--- src/rtl/video_pattern_gen.sv ---
// Pixel-domain colour stage: two-stage pipeline turning pixel coordinates and
// timing strobes into a registered 24-bit RGB test pattern with matched strobes.
module video_pattern_gen #(
    parameter int H_ACTIVE   = 640,
    parameter int BAR_W      = 80,
    parameter int CHECK_LOG2 = 5
) (
    input  logic        clk_in,
    input  logic        reset_n,
    input  logic [9:0]  pix_x,
    input  logic [9:0]  pix_y,
    input  logic        de_in,
    input  logic        hsync_in,
    input  logic        vsync_in,
    input  logic        next_pattern,
    output logic [23:0] rgb,
    output logic        de_out,
    output logic        hsync_out,
    output logic        vsync_out,
    output logic [1:0]  pattern,
    output logic [7:0]  frame_count
);
    localparam int NBARS = H_ACTIVE / BAR_W;

    // Stage 1
    logic [9:0] x1_q, y1_q;
    logic       de1_q, hs1_q, vs1_q;
    logic [1:0] pat1_q;
    logic [7:0] fc1_q;

    // Stage 2
    logic [23:0] rgb_q, rgb_d;
    logic        de2_q, hs2_q, vs2_q;

    // Frame / pattern state
    logic [1:0] pattern_q, pattern_d;
    logic [7:0] fc_q, fc_d;
    logic       pending_q, pending_d;
    logic       frame_edge;

    // vs1_q doubles as the delayed copy used for rising-edge detection.
    assign frame_edge = vsync_in & ~vs1_q;

    always_comb begin
        pattern_d = pattern_q;
        fc_d      = fc_q;
        pending_d = pending_q | next_pattern;
        if (frame_edge) begin
            fc_d      = fc_q + 8'd1;
            pending_d = 1'b0;
            if (pending_q || next_pattern)
                pattern_d = pattern_q + 2'd1;
        end
    end

    logic [2:0] bar_idx;
    always_comb begin
        bar_idx = '0;
        for (int k = 1; k < NBARS; k++)
            if (int'(x1_q) >= k * BAR_W) bar_idx = 3'(k);
    end

    always_comb begin
        rgb_d = 24'h000000;
        if (de1_q) begin
            case (pat1_q)
                2'd0: begin
                    case (bar_idx)
                        3'd0:    rgb_d = 24'hffffff;
                        3'd1:    rgb_d = 24'hffff00;
                        3'd2:    rgb_d = 24'h00ffff;
                        3'd3:    rgb_d = 24'h00ff00;
                        3'd4:    rgb_d = 24'hff00ff;
                        3'd5:    rgb_d = 24'hff0000;
                        3'd6:    rgb_d = 24'h0000ff;
                        default: rgb_d = 24'h000000;
                    endcase
                end
                2'd1:    rgb_d = (x1_q[CHECK_LOG2] ^ y1_q[CHECK_LOG2]) ? 24'hffffff : 24'h000000;
                2'd2:    rgb_d = {3{x1_q[9:2]}};
                default: rgb_d = (x1_q[7:0] == fc1_q) ? 24'hffffff : 24'h0000ff;
            endcase
        end
    end

    // Only one bit of the row feeds the colour math.
    logic unused_y;
    assign unused_y = ^y1_q;

    always_ff @(posedge clk_in or negedge reset_n) begin
        if (!reset_n) begin
            x1_q      <= '0;
            y1_q      <= '0;
            de1_q     <= 1'b0;
            hs1_q     <= 1'b0;
            vs1_q     <= 1'b0;
            pat1_q    <= '0;
            fc1_q     <= '0;
            rgb_q     <= '0;
            de2_q     <= 1'b0;
            hs2_q     <= 1'b0;
            vs2_q     <= 1'b0;
            pattern_q <= '0;
            fc_q      <= '0;
            pending_q <= 1'b0;
        end else begin
            x1_q      <= pix_x;
            y1_q      <= pix_y;
            de1_q     <= de_in;
            hs1_q     <= hsync_in;
            vs1_q     <= vsync_in;
            pat1_q    <= pattern_q;
            fc1_q     <= fc_q;
            rgb_q     <= rgb_d;
            de2_q     <= de1_q;
            hs2_q     <= hs1_q;
            vs2_q     <= vs1_q;
            pattern_q <= pattern_d;
            fc_q      <= fc_d;
            pending_q <= pending_d;
        end
    end

    assign rgb         = rgb_q;
    assign de_out      = de2_q;
    assign hsync_out   = hs2_q;
    assign vsync_out   = vs2_q;
    assign pattern     = pattern_q;
    assign frame_count = fc_q;
endmodule

--- config.mk ---
export PLATFORM = ihp-sg13g2
export DESIGN_NAME = video_pattern_gen
export DESIGN_NICKNAME = d
export VERILOG_FILES = /design/src/rtl/video_pattern_gen.sv
export SDC_FILE = /design/constraint.sdc
export NUM_CORES = 1
export LEC_CHECK = 0
export BUFFER_PORTS_ARGS = -buffer_cell sg13g2_buf_2
export CORE_MARGIN = 20
export CORE_UTILIZATION = 25
export DETAILED_ROUTE_END_ITERATION = 16
export GPL_ROUTABILITY_DRIVEN = 0
export PLACE_DENSITY = 0.43
export SYNTH_ARGS = -nofsm -noshare
export SYNTH_HDL_FRONTEND = slang
export SYNTH_SLANG_ARGS = --single-unit
export TNS_END_PERCENT = 50
--- constraint.sdc ---
create_clock -name clk_in -period 2.3 [get_ports clk_in]
set_clock_uncertainty 0.1 [all_clocks]
set_input_delay 0.46 -clock clk_in [delete_from_list [all_inputs] [get_ports clk_in]]
set_output_delay 0.46 -clock clk_in [all_outputs]
set_load 0.005 [all_outputs]
After elaboration in Yosys (flattened, before gate mapping)
Index checks and enable logic that the tools add are counted.
Word-level totals
  register bits: 67
  input bits: 26
  output and inout port bits: 37
  word-level logic and storage cells: 53
Operators by class
  $add $sub $neg: 2
  $lt $le $gt $ge: 7
  mux-type cells: 13
  equality and inequality tests: 9
  bitwise gates (word level): 4
  reduce and logical (&&, ||, !) cells: 4
Operator list (count)
  24-bit case mux with 7 select lines: 1
  24-bit 2-to-1 mux: 3
  24-bit case mux with 3 select lines: 1
  10-bit by 9-bit >= comparator with 1-bit output (second input constant): 3
  10-bit by 8-bit >= comparator with 1-bit output (second input constant): 2
  3-bit 2-to-1 mux: 6
  10-bit >= comparator (second input constant): 1
  10-bit by 7-bit >= comparator with 1-bit output (second input constant): 1
  3-bit equality test (second input constant): 3
  8-bit by 1-bit adder with 8-bit output (second input constant): 1
  8-bit equality test: 1
  3-bit by 2-bit equality test with 1-bit output (second input constant): 2
  3-bit by 1-bit equality test with 1-bit output (second input constant): 1
  3-bit zero test: 1
  2-bit by 1-bit adder with 2-bit output (second input constant): 1
  2-bit by 1-bit equality test with 1-bit output (second input constant): 1
  2-bit equality test (second input constant): 1
  2-bit zero test: 1
  1-bit 2-to-1 mux: 2
  2-bit AND reduction: 1
  1-bit AND: 1
  1-bit logical OR: 1
  1-bit inverter: 1
  1-bit bitwise OR: 1
  1-bit bitwise XOR: 1

Depth between registers and ports, before layout
Gate-level depths: netlist of run 1.
  depth in word-level cells: 12
  depth in mapped cells: 7
  gate-level depth less buffers: 4

Worst setup path after synthesis of run 1
OpenSTA, ideal clock, no wires.
  path type: input to register
  start: input vsync_in
  end: register fc_q[5] (netlist: frame_count[5])
  setup time: 123 ps
  data arrival time: 998 ps
  slack: 1079 ps
  stages on the path: 4
  cell sequence: nor2b_2 -> and4_1 -> nand3_1 -> xnor2_1
On the way
  cells in the longest elaborated chain, start to end: 1
Ends and longest elaborated chain
  start: declaration: RTL line 14  | input logic vsync_in,
  1-bit AND: RTL line 42  | assign frame_edge = vsync_in & ~vs1_q;
  end signal: assignment: RTL line 104  | fc_q <= '0;
  end signal: assignment: RTL line 119  | fc_q <= fc_d;
  end: declaration: RTL line 37  | logic [7:0] fc_q, fc_d;
Every way passes these cells.
A chain may end at the register's enable or synchronous reset.

Worst setup path in the final report of run 1
  start: register x1_q[6]
  end: register rgb_q[3] (netlist: rgb[3])
On the way
  cells in the longest elaborated chain, start to end: 12
  elaborated cells between the ends (all ways): 24
  classes of those cells: order compare: 7; eq/ne: 6; mux: 10; reduce/logical: 1
Ends and longest elaborated chain
  start: declaration: RTL line 26  | logic [9:0] x1_q, y1_q;
  start signal: assignment: RTL line 107  | x1_q <= pix_x;
  10-bit by 7-bit >= comparator with 1-bit output: RTL line 60  | if (int'(x1_q) >= k * BAR_W) bar_idx = 3'(k);
  1-bit 2-to-1 mux: RTL line 60
  3-bit 2-to-1 mux (5 in series): RTL line 60
  3-bit 2-to-1 mux (*): RTL line 60
  3-bit equality test (tied with other cells): RTL line 68  | case (bar_idx)
  24-bit case mux with 7 select lines (*): RTL line 68
  24-bit case mux with 3 select lines (*): RTL line 66  | case (pat1_q)
  24-bit 2-to-1 mux (*): RTL line 65  | if (de1_q) begin
  via rgb_d[3]: RTL line 32  | logic [23:0] rgb_q, rgb_d;
  end signal: assignment: RTL line 114  | rgb_q <= rgb_d;
  end: declaration: RTL line 32
The timed path passes the listed nets; every way through them passes the cells marked *.

==> results.py, run 1 <==
metrics = {
    "cts": {
        "deepest_level_of_the_cts_h_tree": 4,
        "cts-root-to-sink-buffers": 2,
        "cts_setup_buffers": 0,
        "cts_repair_resize_count": 0,
        "numClockSinks": 62,
        "cts-buffers-inserted": 17,
        "cts_hold_buf": 0,
        "cts_root_buffer": "sg13g2_buf_4",
        "clk_pin_slew_worst_paths_ns": 0.03,
        "tritoncts_clock_tree": "done",
        "worst_skew_pair.late_latency_ns": 0.33,
    },
    "synth": {
        "synth_cells": 201,
        "net_count_after_synthesis": 227,
        "netlist_area_sq_mm": 0.00450,
        "yosys_register_bits": 62,
        "library_cell_occupying_the_most_area_in_the_post_synthesis_netlist": "sg13g2_dfrbpq_1",
        "seq_area_frac_synth_pct": 67.5,
        "synth.yosys.warnings": 1,
        "most_frequent_cells_after_synthesis": "sg13g2_dfrbpq_1 (62), sg13g2_nand2_1 (22), sg13g2_a21oi_1 (17)",
        "synth_top_cells_by_area": "sg13g2_dfrbpq_1 (67%), sg13g2_nand2_1 (3.5%), sg13g2_xor2_1 (3.5%), sg13g2_a21oi_1 (3.4%), sg13g2_nand3_1 (2.6%)",
        "post-synth-top-area-fraction_pct": 67.5,
        "post_synth_num_cell_types": 25,
        "ys.flop_type": "sg13g2_dfrbpq_1",
        "mean_post_synth_cell_area_sq_um": 22.4,
        "synthMostInstantiatedCell": "sg13g2_dfrbpq_1",
    },
    "drt": {
        "route.detailed.drc": 0,
        "wl_metal4_um": 61,
        "metal2Wirelength_um": 3990,
        "wl_per_cell_um": 28.5,
        "vias": 1653,
        "drt.antenna.violating_nets": 0,
        "routed_wirelength_um": 8000,
        "detailedRoute.firstPassIterationCount": 4,
        "detail_route.vias_per_cell": 5.88,
        "metal3RoutedLength_um": 3950,
        "drtIter0Drc": 59,
    },
    "timing": {
        "number_of_max_fanout_violations_in_the_final_report": 1,
        "hold_violations": 0,
        "setup_total_negative_slack_ns": 0,
        "setup_viol_count_final": 0,
        "slew_violations": 0,
        "max_freq_ghz": 0.732,
        "rsz0062_at_grt": "false",
        "least_margin_pin_slew_ns": 0.450,
        "finalCritPeriodShare_pct": 59.4,
        "timing.slew.headroom_pct": 82.1,
        "whs_ns": 0.0939,
        "timing.final.crit_period_ns": 1.37,
    },
    "power": {
        "net_switching_power_of_the_design_mw": 0.682,
        "seq_power_share_pct": 58.7,
        "powerDensity_mw_per_mm2": 625,
        "pwr-share-comb_pct": 16.6,
        "p_clk_share_pct": 24.7,
        "switching_share_pct": 20.4,
        "cellInternalPower_mw": 2.66,
        "worst_ir_drop_vdd_mv": 6.62,
        "total_leakage_power_nw": 770,
    },
    "grt": {
        "overflow": 0,
        "grt_first_pass_wirelength_um": 12100,
        "grt_max_degree": 17,
        "grt_pass1_vias": 1771,
        "globalRouteTotalUtil_pct": 3.77,
        "antenna_violations_before_repair": 0,
    },
    "run_status": {
        "outcome": "finished, violations left",
        "violations_in_the_final_reports": "max-fanout violations",
    },
    "min_path": {
        "hold_path.class": "reg2reg",
    },
    "floorplan": {
        "die-height_um": 174,
        "rows": 34,
        "die_width_um": 174,
        "well_tap_count": 0,
        "io_pins": 63,
        "core_sq_mm": 0.0172,
        "fp.dieArea_sq_mm": 0.0303,
        "initial_core_util_pct": 26.1,
    },
    "finish": {
        "areaGrowthSynthToFinish_pct": 19.0,
        "insertedDiodeCount": 0,
        "layout-drive-gt1-share_pct": 26.0,
        "finalNetCount": 307,
    },
    "flow_run": {
        "max-cap-violations": 0,
    },
    "critical_path": {
        "critical_path_arrival_ns": 1.45,
        "setup.worst_path.start_class": "flip-flop",
        "cp-end-kind": "flip-flop",
        "cp_data_required_time_ns": 2.39,
        "cp_max_fo": 8,
        "worst-setup-path-type": "reg2reg",
    },
    "placement": {
        "post-dp-hpwl_um": 6080,
        "numPortBuffers": 53,
    },
}
-- layout by cell type, fill, tap and decap left out, types with 2 or more instances in the layout --
cell type	count
sg13g2_dfrbpq_1	62
sg13g2_buf_2	53
sg13g2_nand2_1	22
sg13g2_buf_1	21
sg13g2_a21oi_1	17
sg13g2_buf_8	16
sg13g2_nand3_1	13
sg13g2_xor2_1	11
sg13g2_o21ai_1	10
sg13g2_nand3b_1	9
sg13g2_nor3_1	9
sg13g2_xnor2_1	8
sg13g2_and4_1	5
sg13g2_nor2b_1	4
sg13g2_nor2_1	4
sg13g2_inv_1	4
sg13g2_nand4_1	3
sg13g2_nand2b_1	2
sg13g2_and2_1	2
-- metrics by stage --
| stage | util [%] | setup WS [ns] | std cells | total power [mW] | area [sq um] |
|---|---|---|---|---|---|
| floorplan | - | 1.08 | 201 | 2.28 | 4500 |
| global placement | 28.8 | 0.949 | 262 | 2.55 | 4950 |
| detailed placement | 28.8 | 0.921 | 262 | 2.55 | 4950 |
| CTS | 31.1 | 0.911 | 281 | 3.39 | 5350 |
| global route | 31.1 | 0.816 | 281 | 3.50 | 5350 |
| finish | 31.1 | 0.933 | 281 | 3.34 | 5350 |
-- critical path, cell delays in order, from the launching register on --
cell and delay [ns]:
sg13g2_dfrbpq_1 0.28, sg13g2_nor2b_1 0.19, sg13g2_nand3b_1 0.11, sg13g2_nand4_1 0.39, sg13g2_a21oi_1 0.15
-- power groups by stage --
stage               Clock (mW)  Sequential, mW  Combinational (mW)
floorplan                    0            1.96               0.328
global placement             0            1.98               0.571
detailed placement           0            1.98               0.571
CTS                      0.848            1.97               0.573
global route             0.887            1.99               0.624
finish                   0.827            1.96               0.553
-- cells by family after synthesis --
| kind of cell | synth area share, % |
|---|---|
| AND/OR/NAND/NOR | 16.6 |
| AO/OA/AOI/OAI | 5.44 |
| flip-flops | 67.5 |
| buffers and inverters | 4.31 |
| XOR/XNOR | 6.13 |
-- registers in the layout (all words and copies together) (netlist names) --
signal / cells
pending_q: 1
fc1_q: 8
rgb: 24
vsync_out: 1
hsync_out: 1
frame_count: 8
pat1_q: 2
pattern: 2
x1_q: 10
vs1_q: 1
de_out: 1
de1_q: 1
y1_q: 1
hs1_q: 1
-- path summary, 6_finish.rpt --
kind	slack, ns	cells past startpoint	from	endpoint
max	0.93	4	x1_q[6]	rgb[3]
min	0.09	0	hs1_q	hsync_out
max reg2reg	0.93	4	x1_q[6]	rgb[3]
min reg2reg	0.09	0	hs1_q	hsync_out
max in group asynchronous	1.31	3	reset_n	fc1_q[3]
min in group asynchronous	0.27	1	reset_n	x1_q[4]
-- routing by layer --
metal / GRT usage, % / share of wire, % / vias up
Metal1: - / - / 892
Metal2: 8.58 / 50 / 753
Metal3: 6.68 / 49 / 8
Metal4: 0 / 0.76 / 0
Metal5: 0 / 0 / -
-- layout make-up --
type                       instances  area (sq um)
fill                            1142         11900
clock inverter                     2          10.9
sequential                        62          3040
clock buffer                      17           392
timing repair buffer              74           633
inverter                           2          10.9
multi-input combinational        124          1270
(Power assumes the default switching activity.)
==> run 2: changes to the inputs <==
Settings changed: PLACE_DENSITY 0.43 to 0.44.
Clock period 2.3 ns to 1.23 ns, I/O delays scaled along.
==> results.py, run 2 (synthesis gave the netlist of run 1 again) <==
metrics = {
    "run_status": {
        "outcome": "finished, violations left",
        "violations_in_the_final_reports": "max-fanout violations",
    },
    "timing": {
        "setup_total_negative_slack_ns": 0,
        "least_margin_pin_slew_ns": 0.260,
        "hold_violations": 0,
        "max_freq_ghz": 0.846,
        "setup_viol_count_final": 0,
        "slew_violations": 0,
        "number_of_max_fanout_violations_in_the_final_report": 1,
        "timing.final.crit_period_ns": 1.18,
        "timing.slew.headroom_pct": 89.6,
        "finalCritPeriodShare_pct": 96.1,
        "rsz0062_at_grt": "false",
    },
    "min_path": {
        "hold_path_startpoint": "next_pattern",
        "hold_path.class": "in2reg",
    },
    "floorplan": {
        "io_pins": 63,
        "fp.dieArea_sq_mm": 0.0303,
        "rows": 34,
        "well_tap_count": 0,
        "die_width_um": 174,
        "die-height_um": 174,
        "core_sq_mm": 0.0172,
        "initial_core_util_pct": 26.1,
    },
    "finish": {
        "commonest_non_fill_non_tap_cells_in_the_layout": "sg13g2_dfrbpq_1 (61), sg13g2_buf_2 (61), sg13g2_nand2_1 (22)",
        "finalNetCount": 332,
        "insertedDiodeCount": 0,
        "seq_area_sq_mm": 0.00304,
        "fill_cell_count": 1132,
        "postLayoutCoreUtil_pct": 33.4,
        "areaGrowthSynthToFinish_pct": 27.6,
        "multi_input_comb_area_sq_mm": 0.00127,
        "layout-drive-gt1-share_pct": 28.1,
        "largest_register_ffs": 24,
    },
    "cts": {
        "worst_skew_pair.late_latency_ns": 0.33,
        "cts-buffers-inserted": 17,
        "clk_pin_slew_worst_paths_ns": 0.03,
        "cts_root_buffer": "sg13g2_buf_4",
        "cts-root-to-sink-buffers": 2,
        "numClockSinks": 62,
        "tritoncts_clock_tree": "done",
        "deepest_level_of_the_cts_h_tree": 4,
    },
    "critical_path": {
        "worst-setup-path-type": "in2reg",
        "reg2reg_to": "rgb[19]",
        "timing.rr.start": "pat1_q[1]",
        "cp_data_required_time_ns": 1.34,
        "cp-end-kind": "flip-flop",
        "crit_path_end": "frame_count[5]",
        "startpoint": "vsync_in",
        "r2r_setup_slack_ns": 0.09,
        "critical_path_arrival_ns": 1.29,
        "worst-r2r-cell-count": 5,
        "cp_max_fo": 7,
        "setup.worst_path.start_class": "input pin",
    },
    "grt": {
        "overflow": 0,
        "grt_max_degree": 17,
        "grt_pass1_vias": 1884,
        "grt_first_pass_wirelength_um": 12500,
        "antenna_violations_before_repair": 0,
        "globalRouteTotalUtil_pct": 3.83,
    },
    "drt": {
        "drtIter0Drc": 87,
        "detail_route.vias_per_cell": 5.69,
        "route.detailed.drc": 0,
        "metal2Wirelength_um": 4160,
        "metal3RoutedLength_um": 4040,
        "routed_wirelength_um": 8250,
        "wl_per_cell_um": 26.9,
        "wl_metal4_um": 32,
        "vias": 1740,
        "detailedRoute.firstPassIterationCount": 4,
        "drt.antenna.violating_nets": 0,
    },
    "power": {
        "worst_ir_drop_vdd_mv": 12.5,
        "total_leakage_power_nw": 750,
        "powerDensity_mw_per_mm2": 1100,
    },
    "placement": {
        "post-dp-hpwl_um": 6180,
        "numPortBuffers": 53,
    },
    "flow_run": {
        "max-cap-violations": 0,
    },
}
[run 2: cell count changes in the layout (fill, tap and decap cells not counted)]
cell                  change
sg13g2_dfrbpq_2           +1
sg13g2_buf_2              +8
sg13g2_dlygate4sd3_1     +14
sg13g2_dfrbpq_1           -1
sg13g2_buf_8              +4
sg13g2_buf_1              -1
[run 2: report_power, final]
part           internal (mW)  total [mW]  switching, mW
registers               3.46        3.67          0.203
clock network          0.982        1.53          0.548
logic                  0.600        1.13          0.529
total                   5.05        6.33           1.28
[run 2: worst min path at each step]
| stage | to | cells past startpoint | slack (ns) |
|---|---|---|---|
| 2_1_floorplan | hsync_out | 0 | 0.08 |
| 3_3_place_gp | hsync_out | 0 | 0.08 |
| 3_5_place_dp | hsync_out | 0 | 0.09 |
| 4_1_cts | pending_q | 3 | 0.01 |
| 5_1_grt | pending_q | 3 | 0.01 |
| 6_report | pending_q | 3 | 0.03 |
[run 2: layout make-up]
class / instances / share of cell area [%]
Inverter: 2 / 0.190
Clock inverter: 2 / 0.190
Clock buffer: 17 / 6.82
Timing Repair Buffer: 99 / 17.8
Multi-Input combinational cell: 124 / 22.1
Sequential cell: 62 / 52.9
[run 2: metal layers]
layer / global-route usage [%] / vias up / share of wire [%]
Metal1: - / 946 / -
Metal2: 8.88 / 780 / 50
Metal3: 6.66 / 10 / 49
Metal4: 0 / 4 / 0.39
Metal5: 0 / - / 0.085
[run 2: stage by stage]
| stage | power [mW] | std cells | setup slack, ns | cell area [sq um] | hold WS, ns |
|---|---|---|---|---|---|
| finish | 6.33 | 306 | 0.0474 | 5740 | 0.0291 |
| global route | 6.64 | 306 | 0.00164 | 5740 | 0.0125 |
| CTS | 6.41 | 305 | 0.0565 | 5730 | 0.0134 |
| detailed placement | 4.82 | 272 | 0.0698 | 5090 | 0.0861 |
| global placement | 4.81 | 270 | 0.0772 | 5080 | 0.0850 |
| floorplan | 4.27 | 201 | 0.175 | 4500 | 0.0836 |
[run 2: critical path, stage by stage]
cell and delay, ns:
sg13g2_dlygate4sd3_1 0.35, sg13g2_buf_2 0.07, sg13g2_nor2b_2 0.18, sg13g2_and4_1 0.24, sg13g2_nand3_1 0.11, sg13g2_xnor2_1 0.10
[run 2: repair_timing]
| item | 4_1_cts | 5_1_grt |
|---|---|---|
| setup buffers | 0 | 1 |
| hold buffers | 14 | 0 |
| hold endpoints to repair | 14 | 0 |
| setup endpoints to repair | 0 | 13 |
| gates resized for setup | 0 | 4 |
==> run 3: changes to the inputs <==
--- a/config.mk
+++ b/config.mk
@@ -9,6 +9,6 @@
 export CORE_MARGIN = 20
-export CORE_UTILIZATION = 25
+export CORE_UTILIZATION = 48
 export DETAILED_ROUTE_END_ITERATION = 16
 export GPL_ROUTABILITY_DRIVEN = 0
-export PLACE_DENSITY = 0.44
+export PLACE_DENSITY = 0.76
 export SYNTH_ARGS = -nofsm -noshare
==> constraint.sdc (replaced) <==
create_clock -name clk_in -period 1.23 [get_ports clk_in]
set_clock_uncertainty 0.1 [all_clocks]
set_input_delay 0.0615 -clock clk_in [delete_from_list [all_inputs] [get_ports clk_in]]
set_output_delay 0.0615 -clock clk_in [all_outputs]
set_load 0.005 [all_outputs]
==> results.py, run 3 (synthesis gave the netlist of run 1 again) <==
metrics = {
    "floorplan": {
        "well_tap_count": 0,
        "die-height_um": 137,
        "initial_core_util_pct": 51.4,
        "core_sq_mm": 0.00875,
        "die_width_um": 137,
        "io_pins": 63,
        "rows": 24,
        "fp.dieArea_sq_mm": 0.0187,
    },
    "timing": {
        "least_margin_pin_slew_ns": 0.221,
        "number_of_max_fanout_violations_in_the_final_report": 1,
        "setup_viol_count_final": 0,
        "finalCritPeriodShare_pct": 92.3,
        "rsz0062_at_grt": "false",
        "max_freq_ghz": 0.881,
        "setup_total_negative_slack_ns": 0,
        "timing.slew.headroom_pct": 91.2,
        "timing.final.crit_period_ns": 1.13,
        "hold_violations": 0,
        "slew_violations": 0,
    },
    "drt": {
        "drt.antenna.violating_nets": 0,
        "routed_wirelength_um": 7090,
        "vias": 1756,
        "drtIter0Drc": 86,
        "metal2Wirelength_um": 3710,
        "wl_metal4_um": 179,
        "route.detailed.drc": 0,
        "wl_per_cell_um": 23.2,
        "detailedRoute.firstPassIterationCount": 4,
        "detail_route.vias_per_cell": 5.74,
        "metal3RoutedLength_um": 3200,
    },
    "cts": {
        "cts_repair_resize_count": 0,
        "cts-buffers-inserted": 17,
        "worst_skew_pair.late_latency_ns": 0.33,
        "deepest_level_of_the_cts_h_tree": 4,
        "numClockSinks": 62,
        "cts_root_buffer": "sg13g2_buf_4",
        "tritoncts_clock_tree": "done",
        "clk_pin_slew_worst_paths_ns": 0.03,
        "cts-root-to-sink-buffers": 2,
    },
    "finish": {
        "areaGrowthSynthToFinish_pct": 27.1,
        "largest_register_ffs": 24,
        "postLayoutCoreUtil_pct": 65.3,
        "most_common_cell_after_layout_fill_and_taps_aside": "sg13g2_dfrbpq_1",
        "insertedDiodeCount": 0,
        "layout-drive-gt1-share_pct": 26.5,
        "commonest_non_fill_non_tap_cells_in_the_layout": "sg13g2_dfrbpq_1 (62), sg13g2_buf_2 (58), sg13g2_nand2_1 (22), sg13g2_buf_1 (22)",
        "finalNetCount": 332,
    },
    "critical_path": {
        "cp_data_required_time_ns": 1.32,
        "critPathMaxStageDelay_ns": 0.20,
        "cp_slowest_cell": "sg13g2_dfrbpq_1",
        "worst-setup-path-type": "reg2reg",
        "cp-end-kind": "flip-flop",
        "cp_max_fo": 8,
        "critical_path.most_common_cell": "sg13g2_buf_1",
        "cp_cell_sequence": "buf_1 -> or2_2 -> nand3_1 -> nand4_1 -> buf_1 -> a21oi_1",
        "setup.worst_path.start_class": "flip-flop",
        "critical_path_arrival_ns": 1.23,
    },
    "run_status": {
        "violations_in_the_final_reports": "max-fanout violations",
        "outcome": "finished, violations left",
    },
    "grt": {
        "globalRouteTotalUtil_pct": 5.45,
        "grt_max_degree": 17,
        "antenna_violations_before_repair": 0,
        "grt_first_pass_wirelength_um": 11300,
        "overflow": 0,
        "grt_pass1_vias": 1786,
    },
    "power": {
        "total_leakage_power_nw": 231,
        "power.total_mw": 6.26,
        "worst_ir_drop_vdd_mv": 8.59,
        "powerDensity_mw_per_mm2": 1100,
    },
    "placement": {
        "numPortBuffers": 53,
        "post-dp-hpwl_um": 5260,
    },
    "min_path": {
        "hold_path.class": "in2reg",
    },
    "flow_run": {
        "max-cap-violations": 0,
    },
}
run 3: cell types whose count changed in the layout (fill, tap and decap cells not counted), sizes merged:
| cell | previous run | this run |
|---|---|---|
| dlygate4sd3 | 14 | 16 |
| buf | 102 | 100 |
run 3: layout make-up:
type                    count  area, sq um
repair buffers             99         1000
fillers                   431         3030
multi-input cells         124         1270
inverters                   2         10.9
clock inverters             2         10.9
flip-flops and latches     62         3040
clock buffers              17          392
run 3: metrics by stage:
| stage | setup slack [ns] | cells | cell area [sq um] | hold WS [ns] |
|---|---|---|---|---|
| after floorplan | 0.175 | 201 | 4500 | -0.00627 |
| after global placement | 0.110 | 271 | 5050 | 0.0526 |
| after detailed placement | 0.0774 | 271 | 5050 | 0.0530 |
| after CTS | 0.0631 | 306 | 5710 | 0.0743 |
| after global routing | 0.0140 | 306 | 5720 | 0.0613 |
| final | 0.0950 | 306 | 5720 | 0.0936 |
run 3: routing by layer:
metal	global-route usage [%]	vias to the layer above	part of all wire, %
Metal5	0	-	0
Metal1	-	945	-
Metal2	13.4	781	52
Metal4	0	0	2.5
Metal3	8.93	30	45
run 3: where the power goes:
group          switching (mW)  internal, mW
Sequential              0.204          3.46
Clock                   0.512         0.981
Combinational           0.509         0.594
run 3: what timing repair did:
action,in CTS,in global routing
setup buffers,0,1
endpoints found under the hold margin,28,0
hold buffers,16,0
setup endpoints to repair,0,6
run 3: final timing paths:
path / startpoint / to / slack, ns / cells past startpoint
setup / recovery: x1_q[5] / rgb[7] / 0.1 / 6
hold / removal: hsync_in / hs1_q / 0.09 / 2
setup reg to reg: x1_q[5] / rgb[7] / 0.1 / 6
hold reg to reg: hs1_q / hsync_out / 0.10 / 0
max in group asynchronous: reset_n / rgb[0] / 0.46 / 4
min in group asynchronous: reset_n / hs1_q / 0.22 / 2
run 3: worst max-delay path, delay by kind of cell (launching register included):
kind	cells	cell delay (ns)
buffers and inverters	2	0.30
AND/OR/NAND/NOR	3	0.30
AO/OA/AOI/OAI	1	0.10
flip-flops	1	0.20
